### src/rtl/md_pkg.sv
// Shared types and constants for the iterative multiply/divide unit.
package md_pkg;

  localparam int MD_WIDTH = 32;
  localparam logic [MD_WIDTH-1:0] DIV0_LO = 32'hFFFF_FFFF;

  typedef enum logic [1:0] {
    MD_MULT  = 2'b00,
    MD_MULTU = 2'b01,
    MD_DIV   = 2'b10,
    MD_DIVU  = 2'b11
  } md_op_t;

  typedef enum logic [1:0] {
    IDLE = 2'b00,
    RUN  = 2'b01,
    FIX  = 2'b10
  } md_state_t;

endpackage

### src/rtl/md_step.sv
// One iteration of the shared 2*WIDTH accumulator: shift-add multiply or
// restoring divide ({remainder, dividend/quotient} shifted left).
module md_step
  import md_pkg::*;
#(
  parameter int WIDTH = MD_WIDTH
) (
  input  logic               i_div,
  input  logic [2*WIDTH-1:0] i_acc,
  input  logic [WIDTH-1:0]   i_opnd,
  output logic [2*WIDTH-1:0] o_acc
);

  logic [WIDTH:0]   w_sum;
  logic [WIDTH:0]   w_rem_sh;
  logic [WIDTH-1:0] w_diff;
  logic             w_ok;

  always_comb begin
    w_sum    = {1'b0, i_acc[2*WIDTH-1:WIDTH]} + (i_acc[0] ? {1'b0, i_opnd} : '0);
    w_rem_sh = i_acc[2*WIDTH-1:WIDTH-1];
    w_ok     = (w_rem_sh >= {1'b0, i_opnd});
    // A successful trial subtract always leaves a result below the divisor
    w_diff   = w_rem_sh[WIDTH-1:0] - i_opnd;
    if (!i_div) begin
      o_acc = {w_sum, i_acc[WIDTH-1:1]};
    end else if (w_ok) begin
      o_acc = {w_diff, i_acc[WIDTH-2:0], 1'b1};
    end else begin
      o_acc = {w_rem_sh[WIDTH-1:0], i_acc[WIDTH-2:0], 1'b0};
    end
  end

endmodule

### src/rtl/mult_div_unit.sv
// MIPS HI/LO owner: 32-cycle iterative MULT/MULTU/DIV/DIVU on unsigned
// magnitudes with a final sign fix-up, plus MTHI/MTLO and pipeline stall.
module mult_div_unit
  import md_pkg::*;
#(
  parameter int WIDTH = MD_WIDTH,
  parameter int ITER  = WIDTH
) (
  input  logic             clk,
  input  logic             reset,
  input  logic             start,
  input  md_op_t           op,
  input  logic [WIDTH-1:0] a,
  input  logic [WIDTH-1:0] b,
  input  logic             mthi,
  input  logic             mtlo,
  input  logic [WIDTH-1:0] wdata,
  input  logic             rd_req,
  output logic [WIDTH-1:0] hi,
  output logic [WIDTH-1:0] lo,
  output logic             busy,
  output logic             done,
  output logic             stall
);

  localparam int CW = (ITER > 1) ? $clog2(ITER) : 1;
  localparam int AW = 2 * WIDTH;

  function automatic logic signed [WIDTH-1:0] neg_w(input logic signed [WIDTH-1:0] v);
    return -v;
  endfunction

  function automatic logic signed [AW-1:0] neg_dw(input logic signed [AW-1:0] v);
    return -v;
  endfunction

  md_state_t        r_state, w_next;
  logic [CW-1:0]    r_cnt;
  logic [AW-1:0]    r_acc, w_acc_step, w_acc_init, w_prod;
  logic [WIDTH-1:0] r_opnd, r_a_orig, r_hi, r_lo, r_done_unused_guard;
  logic             r_is_div, r_neg_q, r_neg_r, r_div0, r_done;
  logic             w_accept, w_last, w_signed, w_is_div, w_sa, w_sb;
  logic [WIDTH-1:0] w_mag_a, w_mag_b, w_fix_hi, w_fix_lo, w_q, w_r;

  assign busy  = (r_state != IDLE);
  assign done  = r_done;
  assign hi    = r_hi;
  assign lo    = r_lo;
  assign stall = busy & (start | mthi | mtlo | rd_req);

  assign w_accept = (r_state == IDLE) & start;
  assign w_last   = (r_cnt == CW'(ITER - 1));
  assign w_is_div = (op == MD_DIV) | (op == MD_DIVU);
  assign w_signed = (op == MD_MULT) | (op == MD_DIV);
  assign w_sa     = w_signed & a[WIDTH-1];
  assign w_sb     = w_signed & b[WIDTH-1];
  assign w_mag_a  = w_sa ? neg_w(a) : a;
  assign w_mag_b  = w_sb ? neg_w(b) : b;
  assign w_acc_init = {{WIDTH{1'b0}}, (w_is_div ? w_mag_a : w_mag_b)};

  md_step #(.WIDTH(WIDTH)) u_step (
    .i_div  (r_is_div),
    .i_acc  (r_acc),
    .i_opnd (r_opnd),
    .o_acc  (w_acc_step)
  );

  always_ff @(posedge clk) begin
    if (reset) r_state <= IDLE;
    else       r_state <= w_next;
  end

  always_comb begin
    w_next = r_state;
    case (r_state)
      IDLE:    if (start) w_next = RUN;
      RUN:     if (w_last) w_next = FIX;
      FIX:     w_next = IDLE;
      default: w_next = IDLE;
    endcase
  end

  // Operand capture and iteration datapath (no reset needed: always loaded on accept)
  always_ff @(posedge clk) begin
    if (w_accept) begin
      r_acc    <= w_acc_init;
      r_opnd   <= w_is_div ? w_mag_b : w_mag_a;
      r_a_orig <= a;
      r_is_div <= w_is_div;
      r_neg_q  <= w_sa ^ w_sb;
      r_neg_r  <= w_sa;
      r_div0   <= w_is_div & (b == '0);
    end else if (r_state == RUN) begin
      r_acc <= w_acc_step;
    end
  end

  // Sign fix-up; divide-by-zero yields a fixed pattern rather than trapping
  always_comb begin
    w_prod   = r_neg_q ? neg_dw(r_acc) : r_acc;
    w_q      = r_acc[WIDTH-1:0];
    w_r      = r_acc[AW-1:WIDTH];
    w_fix_hi = w_prod[AW-1:WIDTH];
    w_fix_lo = w_prod[WIDTH-1:0];
    if (r_is_div) begin
      if (r_div0) begin
        w_fix_hi = r_a_orig;
        w_fix_lo = WIDTH'(DIV0_LO);
      end else begin
        w_fix_lo = r_neg_q ? neg_w(w_q) : w_q;
        w_fix_hi = r_neg_r ? neg_w(w_r) : w_r;
      end
    end
  end

  always_ff @(posedge clk) begin
    if (reset) begin
      r_hi   <= '0;
      r_lo   <= '0;
      r_done <= 1'b0;
      r_cnt  <= '0;
    end else begin
      r_done <= 1'b0;
      case (r_state)
        IDLE: begin
          if (start) begin
            r_cnt <= '0;
          end else begin
            if (mthi) r_hi <= wdata;
            if (mtlo) r_lo <= wdata;
          end
        end
        RUN: r_cnt <= r_cnt + CW'(1);
        FIX: begin
          r_hi   <= w_fix_hi;
          r_lo   <= w_fix_lo;
          r_done <= 1'b1;
        end
        default: ;
      endcase
    end
  end

  assign r_done_unused_guard = '0;

endmodule
### config.mk
export PLATFORM = asap7
export DESIGN_NAME = mult_div_unit
export DESIGN_NICKNAME = d
export VERILOG_FILES = /design/src/rtl/md_pkg.sv /design/src/rtl/md_step.sv /design/src/rtl/mult_div_unit.sv
export SDC_FILE = /design/constraint.sdc
export NUM_CORES = 1
export LEC_CHECK = 0
export BUFFER_PORTS_ARGS = -buffer_cell BUFx2_ASAP7_75t_R
export CORE_MARGIN = 2
export CORE_UTILIZATION = 67
export CORNER = TC
export DETAILED_ROUTE_END_ITERATION = 16
export GPL_TIMING_DRIVEN = 1
export PLACE_DENSITY = 0.89
export SETUP_SLACK_MARGIN = 5.0
export SLEW_MARGIN = 40
export SYNTH_ARGS = -nofsm -noshare
export SYNTH_HDL_FRONTEND = slang
export SYNTH_SLANG_ARGS = --single-unit
### constraint.sdc
# times in ps, capacitances in fF
create_clock -name clk -period 1150 [get_ports clk]
set_input_delay 0 -clock clk [delete_from_list [all_inputs] [get_ports clk]]
set_output_delay 0 -clock clk [all_outputs]
set_load 0.5 [all_outputs]
==> results of run 1 <==
[per-layer routing]
layer | global-route usage (%) | vias to the layer above | routed length, um
M1 | - | 9992 | -
M7 | 0.0784 | - | 11
M2 | 38.9 | 15200 | 2890
M5 | 8.12 | 23 | 832
M3 | 39.4 | 4069 | 5230
M4 | 8.02 | 709 | 2130
M6 | 0.207 | 6 | 39
[worst paths after layout]
check	from	endpoint	cells past startpoint
worst max-delay path	r_acc[0]	r_acc[56]	11
worst min-delay path	b[1]	r_opnd[1]	7
worst max register to register	r_acc[0]	r_acc[56]	11
worst min register to register	hi[8]	hi[8]	1
[flip-flops by register name (all words and copies together), names as in the netlist, 2 cells and up]
name and cells:
r_acc 64, hi 32, lo 32, r_a_orig 32
r_opnd 32, r_cnt 5, r_state 2
[area by class of cell]
cell class	count	area, um^2	area share, %
Clock buffer	48	7.13	2.04
Timing Repair Buffer	655	49.9	14.3
Inverter	175	7.73	2.22
Multi-Input combinational cell	1989	220	63.0
Sequential cell	204	59.5	17.1
Tap cell	156	4.55	1.30
[per-stage QoR]
| step | power (mW) | hold slack (ps) | util [%] |
|---|---|---|---|
| after floorplan | 0.874 | 8.20 | - |
| after global placement | 0.940 | 29.7 | 68.5 |
| after detailed placement | 0.950 | 30.0 | 68.9 |
| after CTS | 1.17 | 0.00762 | 77.8 |
| after global routing | 1.23 | 0.371 | 78.2 |
| final | 1.22 | 1.15 | 78.2 |
[where the power goes]
| group | switching [mW] | internal (mW) |
|---|---|---|
| clock | 0.0887 | 0.114 |
| combinational | 0.311 | 0.361 |
| sequential | 0.0859 | 0.255 |
[cell usage in the layout (no fill, tap or decap), types with 93 or more instances in the layout]
| master | instances |
|---|---|
| NOR2x1 | 131 |
| BUFx2 | 627 |
| INVx1 | 170 |
| AND3x1 | 93 |
| OA21x2 | 157 |
| XNOR2x2 | 240 |
| AND2x2 | 233 |
| DFFHQNx1 | 201 |
| AO21x1 | 315 |
| OA211x2 | 116 |
[cells by family after synthesis]
logic type               count (synthesis)
AO/OA/AOI/OAI                          881
XOR/XNOR                               279
adder cells (fa/ha/maj)                 35
buffers and inverters                  386
flip-flops                             204
AND/OR/NAND/NOR                        794
[worst register-to-register path, stage delays in order (launching register included)]
cell,delay (ps)
DFFHQNx2,122
BUFx3,87
INVx1,131
AND3x1,54
AO31x2,31
NAND3x1,15
OA21x2,34
OAI21x1,34
AO21x1,45
AO21x1,26
XNOR2x2,35
AOI221x1,15
==> impl_metrics.csv, run 1 <==
group,metric,value,unit
run_status,status,"finished, final reports clean",
clocking,cts.sink_count,204,
global_routing,track_usage,19.4,%
drt,drtAntennaViolNets,0,
cells_and_area,drive_above_1_share,53.3,%
critical_path,worstSetupPathType,"reg -> reg",
synth,syn_inst,2579,
placement,port_buffers,170,
power_and_ir_drop,power_density,3490,mW/mm^2
synth,synth_warnings,1,
placement,gp_congestion,0.659,
drt,wl_per_cell,3.45,um
synth,yosys.area.top_type,"DFFHQNx1",
synth,syn_nets,2685,
power_and_ir_drop,leakagePower,305,nW
sta,rsz0062_at_grt,"no",
synth,synth_cell_types,43,
die,io_pins,171,
clocking,cts_tree,"built",
drt,drc,0,
die,dieArea,638,um^2
critical_path,crit_top_cell,"AO21x1",
critical_path,slowest_stage,"DFFHQNx2",
worst_hold_path,min_path_type,"in -> reg",
drt,routed_wl,11100,um
critical_path,critPathMaxStageDelay,122,ps
synth,async_flop_share,0,%
clocking,cts_buffers,26,
cells_and_area,instances_no_fill,3227,
clocking,cts_root_buffer,"BUFx4",
sta,slew_headroom,39.3,%
synth,synth_compound_area_share,32.5,%
die,rows,78,
synth,yosysMostFrequentCell,"AO21x1",
critical_path,startpoint_type,"flop",
clocking,cts_setup_buffers,0,
drt,drtIter0Drc,919,
placement,placed_cell_area,307,um^2
clocking,cts.repair.resized,0,
clocking,htree_levels,1,
placement,dp_cells,2720,
synth,yosysSeqAreaShare,19.7,%
sta,setup_viol,0,
sta,tns,0,ps
critical_path,crit_family,"buffers and inverters",
synth,synth-seq-cells,204,
cells_and_area,diodes,0,
cells_and_area,fin_nets,3157,
synth,synth_area,303,um^2
global_routing,grt_first_pass_wirelength,15700,um
critical_path,cp_max_fo,39,
drt,first_pass_iters,6,
clocking,clk-insertion-delay-late,108,ps
placement,dpl.hpwl,6870,um
clocking,path_clk_slew,23,ps
synth,synth_simple_gate_area_share,23.7,%
critical_path,cp.required,1235,ps
die,die_w,25.3,um
synth,synth_comb_area_leader,"compound AO/OA/AOI/OAI gates",
synth,synthAdderAreaFrac,1.57,%
sta,setup_slack,504,ps
clocking,clock_path_buffers,3,
global_routing,first_global_vias,26000,
cells_and_area,finalInstanceArea,349,um^2
critical_path,r2r_setup_slack,504,ps
cells_and_area,area_growth,15.2,%
sta,finClkSkew,10.2,ps
global_routing,grt_max_degree,54,
synth,synth_common_cells,"315 x AO21x1, 240 x XNOR2x2, 233 x AND2x2",
placement,pre_cts_ws,535,ps
critical_path,path_buf_inv,2,
drt,vias,30000,
sta,max_freq,1.55,GHz
synth,synth_top_cell_area_share,19.7,%
synth,synthTopCellsByArea,"DFFHQNx1 20%, XNOR2x2 13%, AO21x1 9.1%",
die,core-area,446,um^2
critical_path,worstSetupEndpointType,"flop",
drt,viasPerCell,9.29,
global_routing,grt-ovfl-total,0,
sta,slew_violations,0,
flow_run,cap_violations,0,
power_and_ir_drop,peakVddDrop,1.38,mV
sta,finalCritPeriodShare,56.2,%
synth,synth.avg_cell_area,0.117,um^2
synth,synth-xor-area-share,14.8,%
clocking,holdBufCountCts,447,
sta,min_period,646,ps
cells_and_area,fillers,1704,
sta,hold_viol,0,
synth,ys.flop_type,"DFFHQNx1",
sta,worst_slew_pin_slew,194,ps
critical_path,cp.arrival,732,ps
die,die_y,25.3,um
critical_path,crit_chain,"BUFx3 -> INVx1 -> AND3x1 -> AO31x2 -> NAND3x1 -> OA21x2 -> OAI21x1 -> AO21x1 -> AO21x1 -> XNOR2x2 -> AOI221x1",
die,start_util,67.9,%
No activity file was read; power rests on OpenSTA's default activity.
==> run 2: changes to the inputs <==
Settings changed: CORE_UTILIZATION 67 to 56, PLACE_DENSITY 0.89 to 0.8.
Clock period 1150 ps to 550 ps, I/O delays scaled along.
==> run 2 against run 1 <==
Compared with the run above: maximum frequency is 31% higher; via count is 7.3% lower; sequential power is 86% higher; register-to-register slack worse by 450 ps; first-iteration DRC count is 1.4% lower; non-clock buffer count is 94 lower; sequential share of layout area is 0.36 points higher; final area is 2.1% lower; critical endpoint is now r_acc[53]; highest routed layer is now M6.
==> impl_metrics.csv, run 2 (synthesized netlist as in run 1, its figures left out) <==
group,metric,value,unit
run_status,status,"finished, final reports clean",
critical_path,cp.arrival,561,ps
sta,hold_ws,3.49,ps
sta,slew_violations,0,
die,die_w,27.2,um
clocking,cts_root_buffer,"BUFx8",
clocking,clock_path_buffers,3,
drt,drc,0,
die,dieArea,742,um^2
cells_and_area,area_growth,12.8,%
critical_path,worstSetupPathType,"reg -> reg",
power_and_ir_drop,power.total,2.48,mW
sta,setup_viol,0,
sta,min_period,494,ps
drt,wl_per_cell,3.15,um
global_routing,grt-ovfl-total,0,
cells_and_area,final_common_cell,"BUFx2",
cells_and_area,diodes,0,
clocking,clk-insertion-delay-late,85,ps
die,io_pins,171,
placement,port_buffers,170,
clocking,htree_levels,1,
cells_and_area,finish.utilization,64.2,%
placement,dpl.hpwl,7340,um
die,rows,85,
global_routing,grt_first_pass_wirelength,14200,um
cells_and_area,drive_above_1_share,51.5,%
sta,max_freq,2.02,GHz
clocking,path_clk_slew,17,ps
power_and_ir_drop,peakVddDrop,3.81,mV
sta,finClkSkew,8.19,ps
drt,vias,27800,
critical_path,cp.required,617,ps
drt,first_pass_iters,4,
clocking,cts.repair.resized,0,
die,die_y,27.2,um
clocking,cts_buffers,14,
sta,finalCritPeriodShare,89.9,%
clocking,cts.sink_count,204,
die,core-area,532,um^2
worst_hold_path,min_path_type,"in -> reg",
placement,gp_congestion,0.649,
global_routing,track_usage,15.3,%
sta,slew_headroom,46.4,%
power_and_ir_drop,power_density,7270,mW/mm^2
drt,viasPerCell,8.90,
flow_run,cap_violations,0,
cells_and_area,fin_nets,3051,
critical_path,cp_max_fo,13,
global_routing,grt_max_degree,82,
critical_path,startpoint_type,"flop",
cells_and_area,layout_common_cells,"466 x BUFx2, 315 x AO21x1, 240 x XNOR2x2",
critical_path,worstSetupEndpointType,"flop",
drt,routed_wl,9850,um
sta,hold_viol,0,
cells_and_area,largest-register,"r_acc",
drt,drtIter0Drc,906,
sta,rsz0062_at_grt,"no",
global_routing,first_global_vias,23700,
die,start_util,56.9,%
power_and_ir_drop,leakagePower,298,nW
sta,tns,0,ps
drt,drtAntennaViolNets,0,
clocking,cts_tree,"built",
cells_and_area,largest_register_ffs,64,
sta,worst_slew_pin_slew,172,ps
[run 2: cell types whose count changed in the layout (fill, tap and decap cells not counted), moves of 2 or more]
cell / delta
BUFx4f: -6
BUFx2: -161
BUFx3: +61
BUFx16f: +10
BUFx12: -3
BUFx10: -2
BUFx4: -3
INVx6: +2
BUFx8: -21
[run 2: worst max-delay path, cell delays in order (launching register included)]
cell and delay, ps:
DFFHQNx1 96, OR3x1 57, FAx1 48, OA21x2 35, AO32x1 32, OR3x1 24, AO221x1 35, AO31x2 33
AO31x2 28, XNOR2x2 36, AO221x1 34, AOI21x1 16
[run 2: worst paths after layout]
kind,from,to,slack [ps],cells after the start
max reg2reg,r_acc[32],r_acc[53],56,11
min,op[1],r_opnd[7],3,4
max,r_acc[32],r_acc[53],56,11
min reg2reg,hi[8],hi[8],59,1
[run 2: final cells by class]
type / instances / area [um^2]
tap: 170 / 4.96
sequential: 204 / 59.5
timing repair buffer: 561 / 43.5
fill: 2468 / 190
multi-input combinational: 1989 / 220
clock buffer: 19 / 5.21
inverter: 175 / 7.74
clock inverter: 5 / 0.729
[run 2: what timing repair did]
action,in CTS,in global routing
hold buffers,292,3
setup buffers,0,0
endpoints found under the hold margin,160,9
[run 2: stage by stage]
| stage | cells | setup WS, ps | area [um^2] |
|---|---|---|---|
| floorplan | 2579 | 5.27 | 303 |
| global placement | 2793 | 71.0 | 312 |
| detailed placement | 2800 | 67.5 | 313 |
| CTS | 3116 | 65.1 | 341 |
| global route | 3123 | 49.4 | 341 |
| finish | 3123 | 55.6 | 341 |
[run 2: layer usage]
metal / wire length (um) / up-vias / GRT usage [%] / part of all wire [%]
M7: 0 / - / 0 / 0
M6: 2 / 0 / 0 / 0.020
M5: 358 / 4 / 3.51 / 3.6
M4: 1890 / 262 / 6.65 / 19
M3: 4540 / 2962 / 29.9 / 46
M2: 3060 / 14800 / 34.4 / 31
M1: - / 9769 / - / -
[run 2: power by group]
group	internal [mW]	total, mW	switching [mW]
Combinational	0.759	1.47	0.707
Clock	0.205	0.385	0.180
Sequential	0.533	0.633	0.100
==> run 3: changes to the inputs <==
Settings changed: CORE_UTILIZATION 56 to 55, PLACE_DENSITY 0.8 to 0.79.
==> run 3 against run 2 <==
Compared with the run above: wire length grew 1.6%; global-route usage decreased by 0.19 points; largest power group unchanged; sequential share of layout area fell by 0.053 points; clock skew grew 0.59 ps; via count is 0.46% higher; die area rose by 1.5%; worst setup slack improved by 1.4 ps.
==> impl_metrics.csv, run 3 (synthesized netlist as in run 1, its figures left out) <==
group,metric,value,unit
run_status,status,"finished, final reports clean",
critical_path,cp.required,633,ps
global_routing,track_usage,15.1,%
clocking,cts_root_buffer,"BUFx8",
clocking,htree_levels,1,
global_routing,grt-ovfl-total,0,
clocking,cts.repair.resized,0,
die,die_w,27.5,um
sta,tns,0,ps
sta,slew_violations,0,
critical_path,worstSetupEndpointType,"flop",
die,die_y,27.5,um
cells_and_area,regArea,59.5,um^2
die,rows,86,
die,dieArea,754,um^2
sta,hold_viol,0,
sta,min_period,493,ps
drt,drtAntennaViolNets,0,
critical_path,worstSetupPathType,"reg -> reg",
cells_and_area,diodes,0,
power_and_ir_drop,power_density,7230,mW/mm^2
power_and_ir_drop,peakVddDrop,2.65,mV
placement,dp_cells,2802,
drt,drc,0,
drt,wl_per_cell,3.19,um
clocking,cts_tree,"built",
sta,finalCritPeriodShare,89.6,%
sta,setup_viol,0,
clocking,cts_setup_buffers,0,
cells_and_area,final_common_cell,"BUFx2",
clocking,cts.sink_count,204,
die,core-area,543,um^2
placement,gp_congestion,0.679,
placement,placed_cell_area,313,um^2
drt,drtIter0Drc,747,
clocking,cts_buffers,14,
critical_path,cp.arrival,576,ps
sta,rsz0062_at_grt,"no",
cells_and_area,largest-register,"r_acc",
cells_and_area,area_growth,13.2,%
die,io_pins,171,
cells_and_area,instances_no_fill,3138,
global_routing,grt_first_pass_wirelength,14400,um
cells_and_area,multi_input_area,220,um^2
sta,finClkSkew,8.78,ps
drt,routed_wl,10000,um
sta,worst_slew_pin_slew,182,ps
cells_and_area,drive_above_1_share,51.7,%
sta,slew_headroom,43.3,%
die,start_util,55.7,%
drt,viasPerCell,8.90,
placement,port_buffers,170,
clocking,clk-insertion-delay-late,88,ps
cells_and_area,largest_register_ffs,64,
cells_and_area,layout_common_cells,"476 x BUFx2, 315 x AO21x1, 240 x XNOR2x2",
power_and_ir_drop,leakagePower,299,nW
critical_path,startpoint_type,"flop",
critical_path,cp_max_fo,20,
flow_run,cap_violations,0,
global_routing,grt_max_degree,82,
clocking,clock_path_buffers,3,
cells_and_area,finalInstanceArea,342,um^2
placement,dpl.hpwl,7430,um
global_routing,first_global_vias,24000,
sta,max_freq,2.03,GHz
drt,vias,27900,
worst_hold_path,min_path_type,"in -> reg",
cells_and_area,fin_nets,3064,
clocking,path_clk_slew,18,ps
clocking,holdBufCountCts,303,
cells_and_area,fillers,2493,
drt,first_pass_iters,5,
==> run 3: area by class of cell <==
cell class                      instances  share of cell area, %
Timing Repair Buffer                  574                   13.0
Multi-Input combinational cell       1989                   64.2
Sequential cell                       204                   17.4
Tap cell                              172                   1.46
Clock buffer                           19                   1.40
Clock inverter                          5                  0.349
Inverter                              175                   2.26
==> run 3: layer usage <==
layer / routed length [um] / part of all wire (%) / GRT usage, % / up-vias
M1: - / - / - / 9793
M2: 3100 / 31 / 33.9 / 14800
M3: 4690 / 47 / 30.2 / 3089
M4: 1910 / 19 / 6.20 / 256
M5: 306 / 3.1 / 2.92 / 6
M6: 2 / 0.020 / 0 / 2
M7: 2 / 0.020 / 0.00736 / -
==> run 3: metrics by stage <==
step	setup WS (ps)	total power, mW	utilization, %	hold slack (ps)
floorplan	5.27	1.83	-	8.20
global placement	72.4	2.02	57.6	29.5
detailed placement	69.8	2.03	57.7	30.2
CTS	67.1	2.43	62.8	0.0294
global route	52.0	2.52	63.1	1.20
finish	57.0	2.47	63.1	1.71
==> run 3: final timing paths <==
path / from / endpoint / slack (ps) / depth (start not counted)
max: r_acc[32] / r_acc[32] / 57 / 10
min: wdata[11] / hi[11] / 2 / 5
max reg2reg: r_acc[32] / r_acc[32] / 57 / 10
min reg2reg: lo[8] / lo[8] / 61 / 1
==> run 3: worst max-delay path, stage by stage, from the launching register on <==
cell and delay, ps:
DFFHQNx1 99, XNOR2x2 44, AND3x1 25, AND4x1 36, AND4x1 32, AO221x1 27, AO221x1 46, OR2x2 61
AND2x2 36, XNOR2x2 35, AO222x2 42
==> run 3: power breakdown <==
| group | leakage (nW) | internal (mW) | switching, mW |
|---|---|---|---|
| registers | 46.4 | 0.532 | 0.105 |
| logic | 245 | 0.761 | 0.705 |
| clock network | 8.14 | 0.188 | 0.183 |
